$ cat config.mk
export PLATFORM = asap7
export DESIGN_NAME = fetch_stage
export DESIGN_NICKNAME = d
export VERILOG_FILES = /design/src/rtl/fetch_stage.sv
export SDC_FILE = /design/constraint.sdc
export NUM_CORES = 1
export LEC_CHECK = 0
export ABC_AREA = 1
export BUFFER_PORTS_ARGS = -buffer_cell BUFx2_ASAP7_75t_R
export CAP_MARGIN = 20
export CORE_MARGIN = 1
export CORE_UTILIZATION = 55
export CORNER = BC
export DETAILED_ROUTE_END_ITERATION = 10
export GPL_ROUTABILITY_DRIVEN = 0
export PLACE_DENSITY = 0.84
export SYNTH_ARGS = -nofsm -noshare
export SYNTH_HDL_FRONTEND = slang
export SYNTH_SLANG_ARGS = --single-unit
$ cat constraint.sdc
# times in ps, capacitances in fF
create_clock -name clk -period 634 [get_ports clk]
set_input_delay 31.7 -clock clk [delete_from_list [all_inputs] [get_ports clk]]
set_output_delay 31.7 -clock clk [all_outputs]
set_load 1 [all_outputs]
$ cat src/rtl/fetch_stage.sv
// Instruction-fetch stage: PC, imem request, IF/ID register.
// One-entry stall buffer and a drop state for stale responses.
module fetch_stage #(
    parameter logic [31:0] RESET_PC  = 32'h0000_0000,
    parameter logic [31:0] NOP_INSTR = 32'h0000_0013
) (
    input  logic        clk,
    input  logic        rst,
    input  logic        stall_pipeline,
    input  logic        redirect_valid,
    input  logic [31:0] redirect_target,
    output logic        imem_req,
    output logic [31:0] imem_addr,
    input  logic        imem_ready,
    input  logic [31:0] imem_rdata,
    output logic [31:0] instr_id,
    output logic [31:0] pc_id,
    output logic        valid_id
);

    typedef enum logic [1:0] {
        S_FETCH = 2'd0,
        S_HOLD  = 2'd1,
        S_DROP  = 2'd2
    } state_t;

    state_t      state_q, state_d;
    logic [31:0] pc_q, pc_d;
    logic [31:0] pending_q, pending_d;
    logic [31:0] buf_instr_q, buf_instr_d;
    logic [31:0] buf_pc_q, buf_pc_d;
    logic        buf_valid_q, buf_valid_d;
    logic [31:0] instr_id_q, instr_id_d;
    logic [31:0] pc_id_q, pc_id_d;
    logic        valid_id_q, valid_id_d;
    logic [31:0] target;

    assign target    = {redirect_target[31:2], 2'b00};
    assign imem_addr = {pc_q[31:2], 2'b00};
    assign instr_id  = instr_id_q;
    assign pc_id     = pc_id_q;
    assign valid_id  = valid_id_q;

    // Next-state, IF/ID and request logic; redirect outranks stall everywhere
    always_comb begin
        state_d     = state_q;
        pc_d        = pc_q;
        pending_d   = pending_q;
        buf_instr_d = buf_instr_q;
        buf_pc_d    = buf_pc_q;
        buf_valid_d = buf_valid_q;
        instr_id_d  = instr_id_q;
        pc_id_d     = pc_id_q;
        valid_id_d  = valid_id_q;
        imem_req    = 1'b0;

        unique case (state_q)
            S_FETCH: begin
                imem_req = 1'b1;
                if (redirect_valid) begin
                    instr_id_d  = NOP_INSTR;
                    valid_id_d  = 1'b0;
                    buf_valid_d = 1'b0;
                    if (imem_ready) begin
                        pc_d = target;
                    end else begin
                        pending_d = target;
                        state_d   = S_DROP;
                    end
                end else if (imem_ready && !stall_pipeline) begin
                    instr_id_d = imem_rdata;
                    pc_id_d    = imem_addr;
                    valid_id_d = 1'b1;
                    pc_d       = pc_q + 32'd4;
                end else if (imem_ready) begin
                    buf_instr_d = imem_rdata;
                    buf_pc_d    = imem_addr;
                    buf_valid_d = 1'b1;
                    pc_d        = pc_q + 32'd4;
                    state_d     = S_HOLD;
                end else if (!stall_pipeline) begin
                    instr_id_d = NOP_INSTR;
                    valid_id_d = 1'b0;
                end
            end
            S_HOLD: begin
                if (redirect_valid) begin
                    buf_valid_d = 1'b0;
                    instr_id_d  = NOP_INSTR;
                    valid_id_d  = 1'b0;
                    pc_d        = target;
                    state_d     = S_FETCH;
                end else if (!stall_pipeline) begin
                    instr_id_d  = buf_instr_q;
                    pc_id_d     = buf_pc_q;
                    valid_id_d  = 1'b1;
                    buf_valid_d = 1'b0;
                    state_d     = S_FETCH;
                end
            end
            S_DROP: begin
                imem_req   = 1'b1;
                instr_id_d = NOP_INSTR;
                valid_id_d = 1'b0;
                if (redirect_valid) begin
                    pending_d = target;
                    if (imem_ready) begin
                        pc_d    = target;
                        state_d = S_FETCH;
                    end
                end else if (imem_ready) begin
                    pc_d    = pending_q;
                    state_d = S_FETCH;
                end
            end
            default: begin
                state_d = S_FETCH;
            end
        endcase

        if (rst) begin
            imem_req = 1'b0;
        end
    end

    // State registers with synchronous reset
    always_ff @(posedge clk) begin
        if (rst) begin
            state_q     <= S_FETCH;
            pc_q        <= RESET_PC;
            pending_q   <= 32'd0;
            buf_instr_q <= NOP_INSTR;
            buf_pc_q    <= 32'd0;
            buf_valid_q <= 1'b0;
            instr_id_q  <= NOP_INSTR;
            pc_id_q     <= 32'd0;
            valid_id_q  <= 1'b0;
        end else begin
            state_q     <= state_d;
            pc_q        <= pc_d;
            pending_q   <= pending_d;
            buf_instr_q <= buf_instr_d;
            buf_pc_q    <= buf_pc_d;
            buf_valid_q <= buf_valid_d;
            instr_id_q  <= instr_id_d;
            pc_id_q     <= pc_id_d;
            valid_id_q  <= valid_id_d;
        end
    end

endmodule
---- Word-level counts from Yosys, hierarchy flattened ----
Cells that the tools add are included.
W data, S select, Z words.
word-level totals
  register bits ........................... 193
  latch bits .............................. 0
  bits in writable memories ............... 0
  memory bits (read-only) ................. 0
  input bits .............................. 69
  output and inout bits ................... 98
  logic and storage cells ................. 83
  memories kept ........................... 0
cells by class
  add/subtract/negate cells ............... 1
  multiply operators ...................... 0
  divide/modulo/power cells ............... 0
  magnitude comparators ................... 0
  equality and inequality tests ........... 19
  shifts and indexed selects .............. 0
  multiplexer cells ....................... 40
  bitwise logic cells ..................... 2
  reduce and logical (&&, ||, !) cells .... 13
operator list
  kind                     number
  $mux W32                 19
  $pmux W32 S3             2
  $pmux W32 S2             2
  $add A32 B3 Y32 const B  1
  $ne A2 B2 Y1 const B     9
  $reduce_and A4 Y1        4
  $ne A3 B3 Y1 const B     5
  $mux W2                  7
  $ne A4 B4 Y1 const B     3
  $reduce_and A5 Y1        2
  $mux W1                  8
  $pmux W2 S3              1
  $reduce_bool A2 Y1       2
  $pmux W1 S3              1
  $reduce_bool A3 Y1       1
  $eq A2 B1 Y1 const B     1
  $eq A2 B2 Y1 const B     1
  $logic_not A2 Y1         1
  $not A1 Y1               2
  $reduce_or A2 Y1         1
  $logic_and A1 B1 Y1      1
  $logic_not A1 Y1         1

---- Logic depth before layout (Yosys ltp) ----
Gate-level depths: netlist of the first run.
  word-level depth ........................ 5
  mapped depth ............................ 10
  depth with buffers taken out ............ 9

---- Least setup slack after synthesis of the first run ----
No wires, ideal clock.
  path type ............................... reg2reg
  from .................................... register state_q[0]
  to ...................................... register pc_id_q[2], in the netlist pc_id[2]
  library setup time ...................... 15.2 ps
  arrival ................................. 198.1 ps
  data required time ...................... 618.8 ps
  slack ................................... 420.7 ps
  cell stages (with the launch flop) ...... 10
  path buffers ............................ 2
  period minus slack after synthesis ...... 213.3 ps
  path through ............................ DFFHQNx1 -> INVx2 -> NOR2x2 -> NOR2x2 -> AND2x4 -> OA21x2 -> BUFx4f -> BUFx6f -> NAND2x1 -> OA211x2
between the ends
  word-level cells in the longest chain between the ends .. 3
  elaborated cells between the ends (all ways) .. 9
  classes of those cells .................. eq/ne: 5; mux: 1; reduce/logical: 3
RTL lines
  item                                                                        RTL line  RTL
  from (decl)                                                                 27        state_t state_q, state_d;
  from (signal assigned)                                                      139       state_q <= state_d;
  $eq A2 B1 Y1 / $logic_not A2 Y1 (equally long branches)                     57        unique case (state_q)
  $ne A2 B2 Y1 (no source line) / $reduce_bool A2 Y1 (equally long branches)  --
  $reduce_and A5 Y1 (no source line)                                          --
  to (signal assigned)                                                        146       pc_id_q <= pc_id_d;
  to (decl)                                                                   34        logic [31:0] pc_id_q, pc_id_d;
Parallel ways exist; a longest one is shown, timed or not.
A chain may end at the register's enable or synchronous reset.

---- Worst setup path in the final report of the first run ----
  from .................................... register state_q[1]
  to ...................................... register pc_id_q[5], in the netlist pc_id[5]
Same word-level chain as after synthesis.

==> results by group, run 1 <==
Routing
  • WL per Instance: 2.15 um
  • WL final: 3420 um
  • # DRC: 0
  • Initial drt markers: 274
  • DR pass1 iterations: 6
  • Routed Antenna Nets: 0
  • Via count: 12000
  • Drt via density: 7.53

Finish
  • Post-route cell area: 179 sq um
  • Final instance count without filler cells: 1589
  • Final #Nets: 1523
  • Share of layout cells above drive strength 1: 0.365
  • N_diodes: 0
  • Layout area overhead: 15.1%

Setup path
  • Buffers and inverters on the worst path: 2
  • Critical path type: flop to flop
  • CP arrival: 515 ps
  • Worst-path cell chain: BUFx3 -> INVx1 -> NOR2x2 -> NOR2x2 -> AND2x4 -> OA21x2 -> NAND2x1 -> OA211x2
  • CP max FO: 61
  • Crit end category: flop
  • Startpoint type of the worst setup path: flop
  • Slowest cell delay on critical path: 84 ps
  • Worst EP required: 690 ps
  • R2r startpoint: state_q[1]$_SDFFE_PP0P_
  • CP Launch Point: state_q[1]$_SDFFE_PP0P_
  • CP max-delay cell: OA21x2
  • Most Frequent Cell on Critical Path: NOR2x2
  • Crit-path leading delay family: simple AND/OR/NAND/NOR gates

Power and ir drop
  • Logic pwr share: 0.216
  • Sw frac: 0.332
  • Clock power frac: 0.349
  • Pwr Density: 6780 nW/um^2
  • Peak supply drop: 3.26 mV
  • Net Switching: 401 uW
  • Internal cell power: 808 uW
  • Sequential share of power: 0.435
  • Leakage Power: 0.104 uW

Outcome
  • Status: finished, final reports clean

Logic synthesis
  • Adder-cell area share of the yosys netlist: 0
  • Async set-reset flop share out of synthesis: 0
  • Mapped Area: 155 sq um
  • Main synth FF type: DFFHQNx1
  • Synth warnings: 1
  • Post-synthesis compound-gate area fraction: 0.350
  • Synth Instances: 1273
  • Sequential fraction of the synthesis area: 0.352
  • Seq cells post-synth: 187
  • Largest family of logic cells by synthesized area: compound AO/OA/AOI/OAI gates
  • Syn avg cell area: 0.122 sq um
  • Post-synthesis xor/xnor area fraction: 0.00207
  • Count of cell types in the netlist: 33
  • Simple-gate share of the synthesized area: 0.196

Clock tree
  • Clk buf depth: 2
  • CTS Root Cell: BUFx4
  • CTS Buf Count: 17
  • Worst-path clk slew: 17 ps
  • Clock Latency Late Sink: 67 ps
  • CTS tree: done
  • CTS sink cnt: 187
  • H-tree depth: 4
  • Post-CTS setup buffers: 0

Placed design
  • Placed cells: 1437
  • DPL Wire Length: 2190 um
  • Port Buffers: 160
  • Dpl cell area: 161 sq um

Die
  • Core Rows: 61
  • Die Y: 18.8 um
  • DIE AREA: 353 sq um
  • Chip width: 18.8 um
  • Starting Density: 0.562
  • CORE AREA: 276 sq um
  • IO Count: 167

STA
  • Relative slew slack: 0.245
  • Setup Viol. Count Final: 0
  • Total negative slack: 0 ps
  • Fin. Hold Viols: 0
  • Period utilization: 0.725
  • Min Hold Slack: 1.93 ps
  • Unrepaired setup endpoints after global routing: false
  • Worst Max-Slew Pin Slew: 242 ps
  • Clk_skew: 6.56 ps
  • Max Freq: 2180 MHz
  • Final Critical Period: 460 ps
  • Slew Viols, Final: 0

Global route
  • GRT Overall Usage: 0.116
  • Largest net degree at the start of global routing: 92
  • GRT Residual Overflow: 0
  • Vias in the first global route: 10900
  • Global-route wire length before repair: 5370 um

Min path
  • Worst Hold Launch: redirect_target[11]
  • Worst hold path class: input port to flop

Flow run
  • Max-cap violations: 0
[metrics by stage]
stage               total power, uW   util  setup WS, ps
floorplan                       733      -           421
detailed placement              782  0.585           175
finish                         1210  0.647           174
CTS                            1210  0.644           180
global route                   1240  0.647           161
global placement                779  0.585           180
[placed cells by master, fill, tap and decap left out, types with 2 or more instances in the layout]
master	n
BUFx2	278
NAND2x1	215
DFFHQNx1	187
AO21x1	156
INVx1	123
OA211x2	100
OA21x2	71
AOI21x1	65
NOR2x1	64
OAI21x1	48
AOI221x1	29
AND3x1	19
BUFx10	18
OR2x2	16
AND2x2	12
AO32x1	7
NOR2x2	6
BUFx3	6
INVx2	5
AOI211x1	5
TIELOx1	4
CKINVDCx9p33	4
OAI22x1	3
OA22x2	3
CKINVDCx12	3
XOR2x2	2
OR4x1	2
INVx8	2
[cells in the mapped netlist (all sizes together) (2+ instances only)]
cell type    n  area (sq um)
DFFHQN     187          54.5
BUF        127          9.77
OR4          2         0.204
OA211      100          11.7
NOR2        70          6.47
NAND2      216          19.0
AOI211       5         0.875
AOI21       65          7.58
AND2        13          1.20
INV        128          5.66
OAI22        3         0.437
OA22         3         0.437
AOI221      29          5.92
OR2         16          1.40
AO32         7         0.816
AO21       157          13.7
XOR2         2         0.321
OAI21       48          5.60
AND3        19          1.66
OA21        71          7.25
[tightest hold or removal path: cells and delay by family]
| family | cells | cell delay [ps] |
|---|---|---|
| AO/OA/AOI/OAI | 1 | 22 |
| buffers and inverters | 2 | 25 |
[sequential cells by signal, summed over array words and instances (netlist names)]
signal and count:
buf_instr_q 32, state_q 2, pc_id 30, pc_q 30
instr_id 32, valid_id 1, pending_q 30, buf_pc_q 30
[routing by layer]
layer	up-vias	global-route usage	wire [um]
M5	0	0.0227	81
M2	6418	0.271	1240
M6	0	0	0
M3	821	0.242	1710
M7	-	0	0
M4	98	0.0305	395
M1	4633	-	-
[repair_timing]
item,4_1_cts,5_1_grt
hold buffers,109,9
gates resized for setup,0,0
hold endpoints to repair,110,10
[kinds of logic after synthesis]
logic type | Yosys count
AO/OA/AOI/OAI | 488
AND/OR/NAND/NOR | 340
buffers and inverters | 255
flip-flops | 187
XOR/XNOR | 2
other | 1
[path summary, 6_finish.rpt]
| kind | endpoint | slack (ps) | cells past startpoint |
|---|---|---|---|
| max reg2reg | pc_id[5]$_SDFFE_PP0P_ | 174 | 8 |
| max | pc_id[5]$_SDFFE_PP0P_ | 174 | 8 |
| min | pending_q[11]$_SDFFE_PP0P_ | 2 | 3 |
| min reg2reg | buf_pc_q[10]$_SDFFE_PP0P_ | 36 | 1 |
[cell type report]
type	count	area, sq um
inverter	128	5.67
timing repair buffer	286	21.2
multi-input combinational	830	85.1
tie	4	0.175
clock buffer	17	3.37
tap	122	3.56
fill	1340	97.2
sequential	187	54.5
clock inverter	15	4.93
[power groups by stage]
stage	clock, uW	sequential, uW	combinational (uW)
after floorplan	0	521	212
after global placement	0	540	239
after detailed placement	0	541	241
after CTS	423	526	257
after global routing	436	527	273
final	422	526	262
No activity file was read; power rests on OpenSTA's default activity.
==> inputs of run 2 (changes only) <==
- clock period: 634 -> 475 ps (I/O delays scaled with it)
==> results by group, run 2 (synthesis gave the netlist of run 1 again) <==
Setup path
  • Worst-path cell chain: INVx2 -> NOR2x2 -> NOR2x2 -> AND2x4 -> OA21x2 -> OA211x2
  • Slowest cell delay on critical path: 94 ps
  • Crit end category: flop
  • CP Launch Point: state_q[0]$_SDFFE_PP0P_
  • Crit path to: pc_id[26]$_SDFFE_PP0P_
  • Startpoint type of the worst setup path: flop
  • Most Frequent Cell on Critical Path: NOR2x2
  • CP arrival: 413 ps
  • R2r startpoint: state_q[0]$_SDFFE_PP0P_
  • Worst r2r dst: pc_id[26]$_SDFFE_PP0P_
  • R2R depth: 6
  • FF-to-FF setup slack: 115 ps
  • Worst EP required: 529 ps
  • CP max-delay cell: OA21x2
  • CP max FO: 61
  • Critical path type: flop to flop

Min path
  • Worst hold path class: input port to flop
  • Worst Hold Launch: redirect_valid
  • Hold Crit Depth: 4

Finish
  • Post-route cell area: 178 sq um
  • Final #Nets: 1536
  • N_diodes: 0
  • Most frequent cells in the layout: 286 x BUFx2, 215 x NAND2x1, 187 x DFFHQNx1
  • Share of layout cells above drive strength 1: 0.371
  • Commonest non-fill, non-tap cell in the layout: BUFx2
  • Layout area overhead: 14.9%
  • FILL cells: 1377

Clock tree
  • Worst-path clk slew: 14 ps
  • CTS sink cnt: 187
  • Clk buf depth: 2
  • H-tree depth: 4
  • CTS Root Cell: BUFx4
  • CTS Buf Count: 17
  • CTS tree: done
  • Clock Latency Late Sink: 64 ps
  • Post-CTS setup buffers: 0

STA
  • Unrepaired setup endpoints after global routing: false
  • Min Hold Slack: 2.02 ps
  • Final Critical Period: 360 ps
  • Relative slew slack: 0.272
  • Total negative slack: 0 ps
  • Clk_skew: 4.99 ps
  • Fin. Hold Viols: 0
  • Period utilization: 0.757
  • Setup Viol. Count Final: 0
  • Worst Max-Slew Pin Slew: 233 ps
  • Max Freq: 2780 MHz
  • Slew Viols, Final: 0

Routing
  • # DRC: 0
  • Drt via density: 7.59
  • WL per Instance: 2.13 um
  • Routed Antenna Nets: 0
  • WL final: 3420 um
  • Via count: 12200
  • DR pass1 iterations: 4
  • Initial drt markers: 236

Placed design
  • DPL Wire Length: 2220 um
  • Dpl cell area: 162 sq um
  • Port Buffers: 160

Die
  • Starting Density: 0.562
  • Die Y: 18.8 um
  • Chip width: 18.8 um
  • IO Count: 167
  • CORE AREA: 276 sq um
  • DIE AREA: 353 sq um
  • Core Rows: 61

Power and ir drop
  • Total power draw: 1630 uW
  • Pwr Density: 9160 nW/um^2
  • Leakage Power: 0.105 uW
  • Peak supply drop: 3.15 mV

Global route
  • Vias in the first global route: 11000
  • GRT Overall Usage: 0.117
  • Global-route wire length before repair: 5420 um
  • GRT Residual Overflow: 0
  • Largest net degree at the start of global routing: 63

Flow run
  • Max-cap violations: 0

Outcome
  • Status: finished, final reports clean
run 2: cell count changes in the layout (fill, tap and decap cells not counted), moves of 2 or more:
cell / change
BUFx10: -2
BUFx12: +2
BUFx2: +8
BUFx24: +3
BUFx3: +7
CKINVDCx12: -3
CKINVDCx6p67: +2
CKINVDCx9p33: -4
INVx3: +2
INVx8: -2
run 2: worst max-delay path: cells and delay by family, from the launching register on:
family                 cells  cell delay, ps
AO/OA/AOI/OAI              2             133
buffers and inverters      1              50
flip-flops                 1              54
AND/OR/NAND/NOR            3              86
run 2: power breakdown:
part,total (uW),switching [uW],internal [uW],leakage [uW]
combinational,345,168,176,0.0689
sequential,704,50.7,654,0.0302
clock,583,253,330,0.00589
run 2: stage by stage:
stage,std cells,setup slack (ps),util
floorplan,1276,262,-
global placement,1445,117,0.587
detailed placement,1445,114,0.587
CTS,1601,116,0.646
global route,1602,103,0.646
finish,1602,115,0.646
run 2: worst min-delay path by stage:
stage	to	slack, ps
after global placement	buf_pc_q[30]$_SDFFE_PP0P_	36
after detailed placement	buf_pc_q[14]$_SDFFE_PP0P_	36
after CTS	state_q[0]$_SDFFE_PP0P_	0.07
after global routing	state_q[0]$_SDFFE_PP0P_	0.8
final	state_q[1]$_SDFFE_PP0P_	2
after floorplan	instr_id[31]$_SDFFE_PP0P_	32
run 2: layer usage:
metal | wire (um) | up-vias | track usage
M1 | - | 4659 | -
M2 | 1270 | 6613 | 0.275
M3 | 1680 | 780 | 0.241
M4 | 369 | 108 | 0.0279
M5 | 93 | 2 | 0.0247
M6 | 3 | 0 | 0
M7 | 0 | - | 0
run 2: what timing repair did:
action                    4_1_cts  5_1_grt
hold endpoints to repair      124        1
hold buffers                  124        1
resized for setup               0        0
run 2: layout make-up:
cell class | count | area [sq um] | share of cell area
Clock inverter | 9 | 1.85 | 0.0104
Tie cell | 4 | 0.175 | 0.000982
Clock buffer | 23 | 5.22 | 0.0293
Multi-Input combinational cell | 830 | 85.1 | 0.478
Tap cell | 122 | 3.56 | 0.0200
Inverter | 128 | 5.67 | 0.0318
Sequential cell | 187 | 54.5 | 0.306
Timing Repair Buffer | 299 | 22.1 | 0.124
==> inputs of run 3 (changes only) <==
- ABC_AREA: 1 -> 0
- clock period: 475 -> 344 ps (I/O delays scaled with it)
==> results by group, run 3 <==
Outcome
  • Status: finished, final reports clean

Die
  • CORE AREA: 266 sq um
  • Core Rows: 60
  • IO Count: 167
  • DIE AREA: 342 sq um
  • Die Y: 18.5 um
  • Starting Density: 0.562
  • Chip width: 18.5 um

Routing
  • Via count: 12500
  • # DRC: 0
  • WL per Instance: 2.31 um
  • DR pass1 iterations: 4
  • WL final: 3650 um
  • Routed Antenna Nets: 0
  • Initial drt markers: 391
  • Drt via density: 7.95

Logic synthesis
  • Seq cells post-synth: 187
  • Syn avg cell area: 0.125 sq um
  • Synth top area cells: DFFHQNx1 36%, OA211x2 11%, OA21x2 7.0%
  • Synth Instances: 1193
  • Async set-reset flop share out of synthesis: 0
  • Synth cell count leaders: 187 x DFFHQNx1, 146 x INVx1, 142 x OA211x2, 116 x BUFx2, 103 x OA21x2
  • Cell taking the most area after synthesis: DFFHQNx1
  • Main synth FF type: DFFHQNx1
  • Sequential fraction of the synthesis area: 0.365
  • Synth warnings: 1
  • Count leader, synth: DFFHQNx1
  • Synth top area share: 0.365
  • Mapped Area: 150 sq um
  • Count of cell types in the netlist: 37

Placed design
  • DPL Wire Length: 2330 um
  • Placed cells: 1377
  • Port Buffers: 160

Setup path
  • CP max FO: 51
  • Worst EP required: 403 ps
  • R2R depth: 6
  • Critical path type: flop to flop
  • FF-to-FF setup slack: 56 ps
  • Crit end category: flop
  • CP arrival: 347 ps
  • Worst r2r dst: pc_q[7]$_SDFFE_PP0P_
  • R2r startpoint: state_q[0]$_SDFFE_PP0P_
  • Startpoint type of the worst setup path: flop

Finish
  • Most frequent cells in the layout: 327 x BUFx2, 187 x DFFHQNx1, 145 x INVx1
  • Share of layout cells above drive strength 1: 0.495
  • N_diodes: 0
  • FILL cells: 1321
  • Final instance count without filler cells: 1576
  • Layout Utilization: 0.667
  • Layout area overhead: 18.6%
  • Commonest non-fill, non-tap cell in the layout: BUFx2
  • Final #Nets: 1512

Global route
  • GRT M2 Usage: 0.307
  • GRT Residual Overflow: 0
  • Global-route wire length before repair: 5630 um
  • Vias in the first global route: 11300
  • GRT Overall Usage: 0.124
  • Largest net degree at the start of global routing: 61
  • M3 Track Usage GR: 0.241
  • Top Usage Layer GRT: M2
  • GR Util M4: 0.0252

Clock tree
  • CTS sink cnt: 187
  • H-tree depth: 4
  • Clock Latency Late Sink: 66 ps
  • Post-CTS setup buffers: 0
  • CTS Buf Count: 17
  • CTS Root Cell: BUFx4
  • Clk buf depth: 2
  • Worst-path clk slew: 14 ps
  • Cts repair resizes: 0
  • CTS tree: done

Min path
  • Worst Hold Launch: redirect_target[5]
  • Hold Crit Depth: 4
  • WHS Endpoint: pc_q[5]$_SDFFE_PP0P_
  • Worst hold path class: input port to flop

STA
  • Total negative slack: 0 ps
  • Period utilization: 0.837
  • Relative slew slack: 0.448
  • Fin. Hold Viols: 0
  • Final Critical Period: 288 ps
  • Worst Max-Slew Pin Slew: 177 ps
  • Setup Viol. Count Final: 0
  • Unrepaired setup endpoints after global routing: false
  • Max Freq: 3480 MHz
  • Clk_skew: 6.69 ps
  • Slew Viols, Final: 0

Power and ir drop
  • Net Switching: 616 uW
  • Clock power frac: 0.355
  • Peak supply drop: 5.90 mV
  • Logic pwr share: 0.202
  • Internal cell power: 1520 uW
  • Leakage Power: 0.109 uW
  • Total power draw: 2140 uW
  • Pwr Density: 12000 nW/um^2
  • Sw frac: 0.288
  • Sequential share of power: 0.443

Flow run
  • Max-cap violations: 0
==> run 3: per-stage QoR <==
step,instance area [sq um],hold WS (ps),worst slack (ps)
2_1_floorplan,150,16.7,115
3_3_place_gp,158,35.0,63.7
3_5_place_dp,158,34.7,63.6
4_1_cts,176,0.179,67.3
5_1_grt,177,0.150,54.2
6_report,177,1.54,56.2
==> run 3: kinds of logic (layout without fill, tap and decap cells) <==
kind of cell	after synthesis	in the layout	share of synthesized area
AOI/OAI and AO/OA	454	454	0.357
and+or+nand+nor	278	278	0.169
buffers and inverters	268	528	0.104
DFF	187	187	0.365
xor gates and xnor gates	5	5	0.00536
other	1	4	0.000292
==> run 3: critical path: stages, from the launching register on <==
cell      delay (ps)
DFFHQNx1          71
INVx1             20
BUFx6f            29
AND2x2            61
AO21x1            29
OR4x1             25
OA211x2           25
==> run 3: timing repair <==
action / 4_1_cts / 5_1_grt
hold endpoints to repair: 114 / 13
endpoints found under the setup margin: 0 / 0
hold buffers: 154 / 13
==> run 3: metal layers <==
| metal | wire length (um) | part of all wire |
|---|---|---|
| M2 | 1300 | 0.36 |
| M3 | 1730 | 0.47 |
| M4 | 479 | 0.13 |
| M5 | 128 | 0.035 |
| M6 | 2 | 0.00055 |
| M7 | 0 | 0 |
==> run 3: how the worst max path moves through the flow <==
stage | slack, ps | to | cells after the start | from
2_1_floorplan | 115 | pc_q[24]$_SDFFE_PP0P_ | 7 | pc_q[5]$_SDFFE_PP0P_
3_3_place_gp | 64 | pc_q[7]$_SDFFE_PP0P_ | 6 | state_q[0]$_SDFFE_PP0P_
6_report | 56 | pc_q[7]$_SDFFE_PP0P_ | 6 | state_q[0]$_SDFFE_PP0P_
5_1_grt | 54 | pc_q[7]$_SDFFE_PP0P_ | 6 | state_q[0]$_SDFFE_PP0P_
3_5_place_dp | 64 | pc_q[7]$_SDFFE_PP0P_ | 6 | state_q[0]$_SDFFE_PP0P_
4_1_cts | 67 | pc_q[7]$_SDFFE_PP0P_ | 6 | state_q[0]$_SDFFE_PP0P_
==> run 3: layout make-up <==
| type | count | area, sq um | share of cell area |
|---|---|---|---|
| clock buffers | 21 | 4.48 | 0.0252 |
| multi-input cells | 737 | 79.5 | 0.448 |
| inverters | 146 | 6.40 | 0.0361 |
| well taps | 120 | 3.50 | 0.0197 |
| repair buffers | 350 | 26.4 | 0.149 |
| flip-flops and latches | 187 | 54.5 | 0.307 |
| clock inverters | 11 | 2.41 | 0.0136 |
| tie cells | 4 | 0.175 | 0.000986 |
==> run 3: power groups by stage <==
| stage | Sequential [uW] | Clock [uW] | Combinational, uW |
|---|---|---|---|
| 2_1_floorplan | 947 | 0 | 327 |
| 3_3_place_gp | 970 | 0 | 378 |
| 3_5_place_dp | 970 | 0 | 382 |
| 4_1_cts | 945 | 758 | 424 |
| 5_1_grt | 948 | 780 | 448 |
| 6_report | 945 | 758 | 432 |
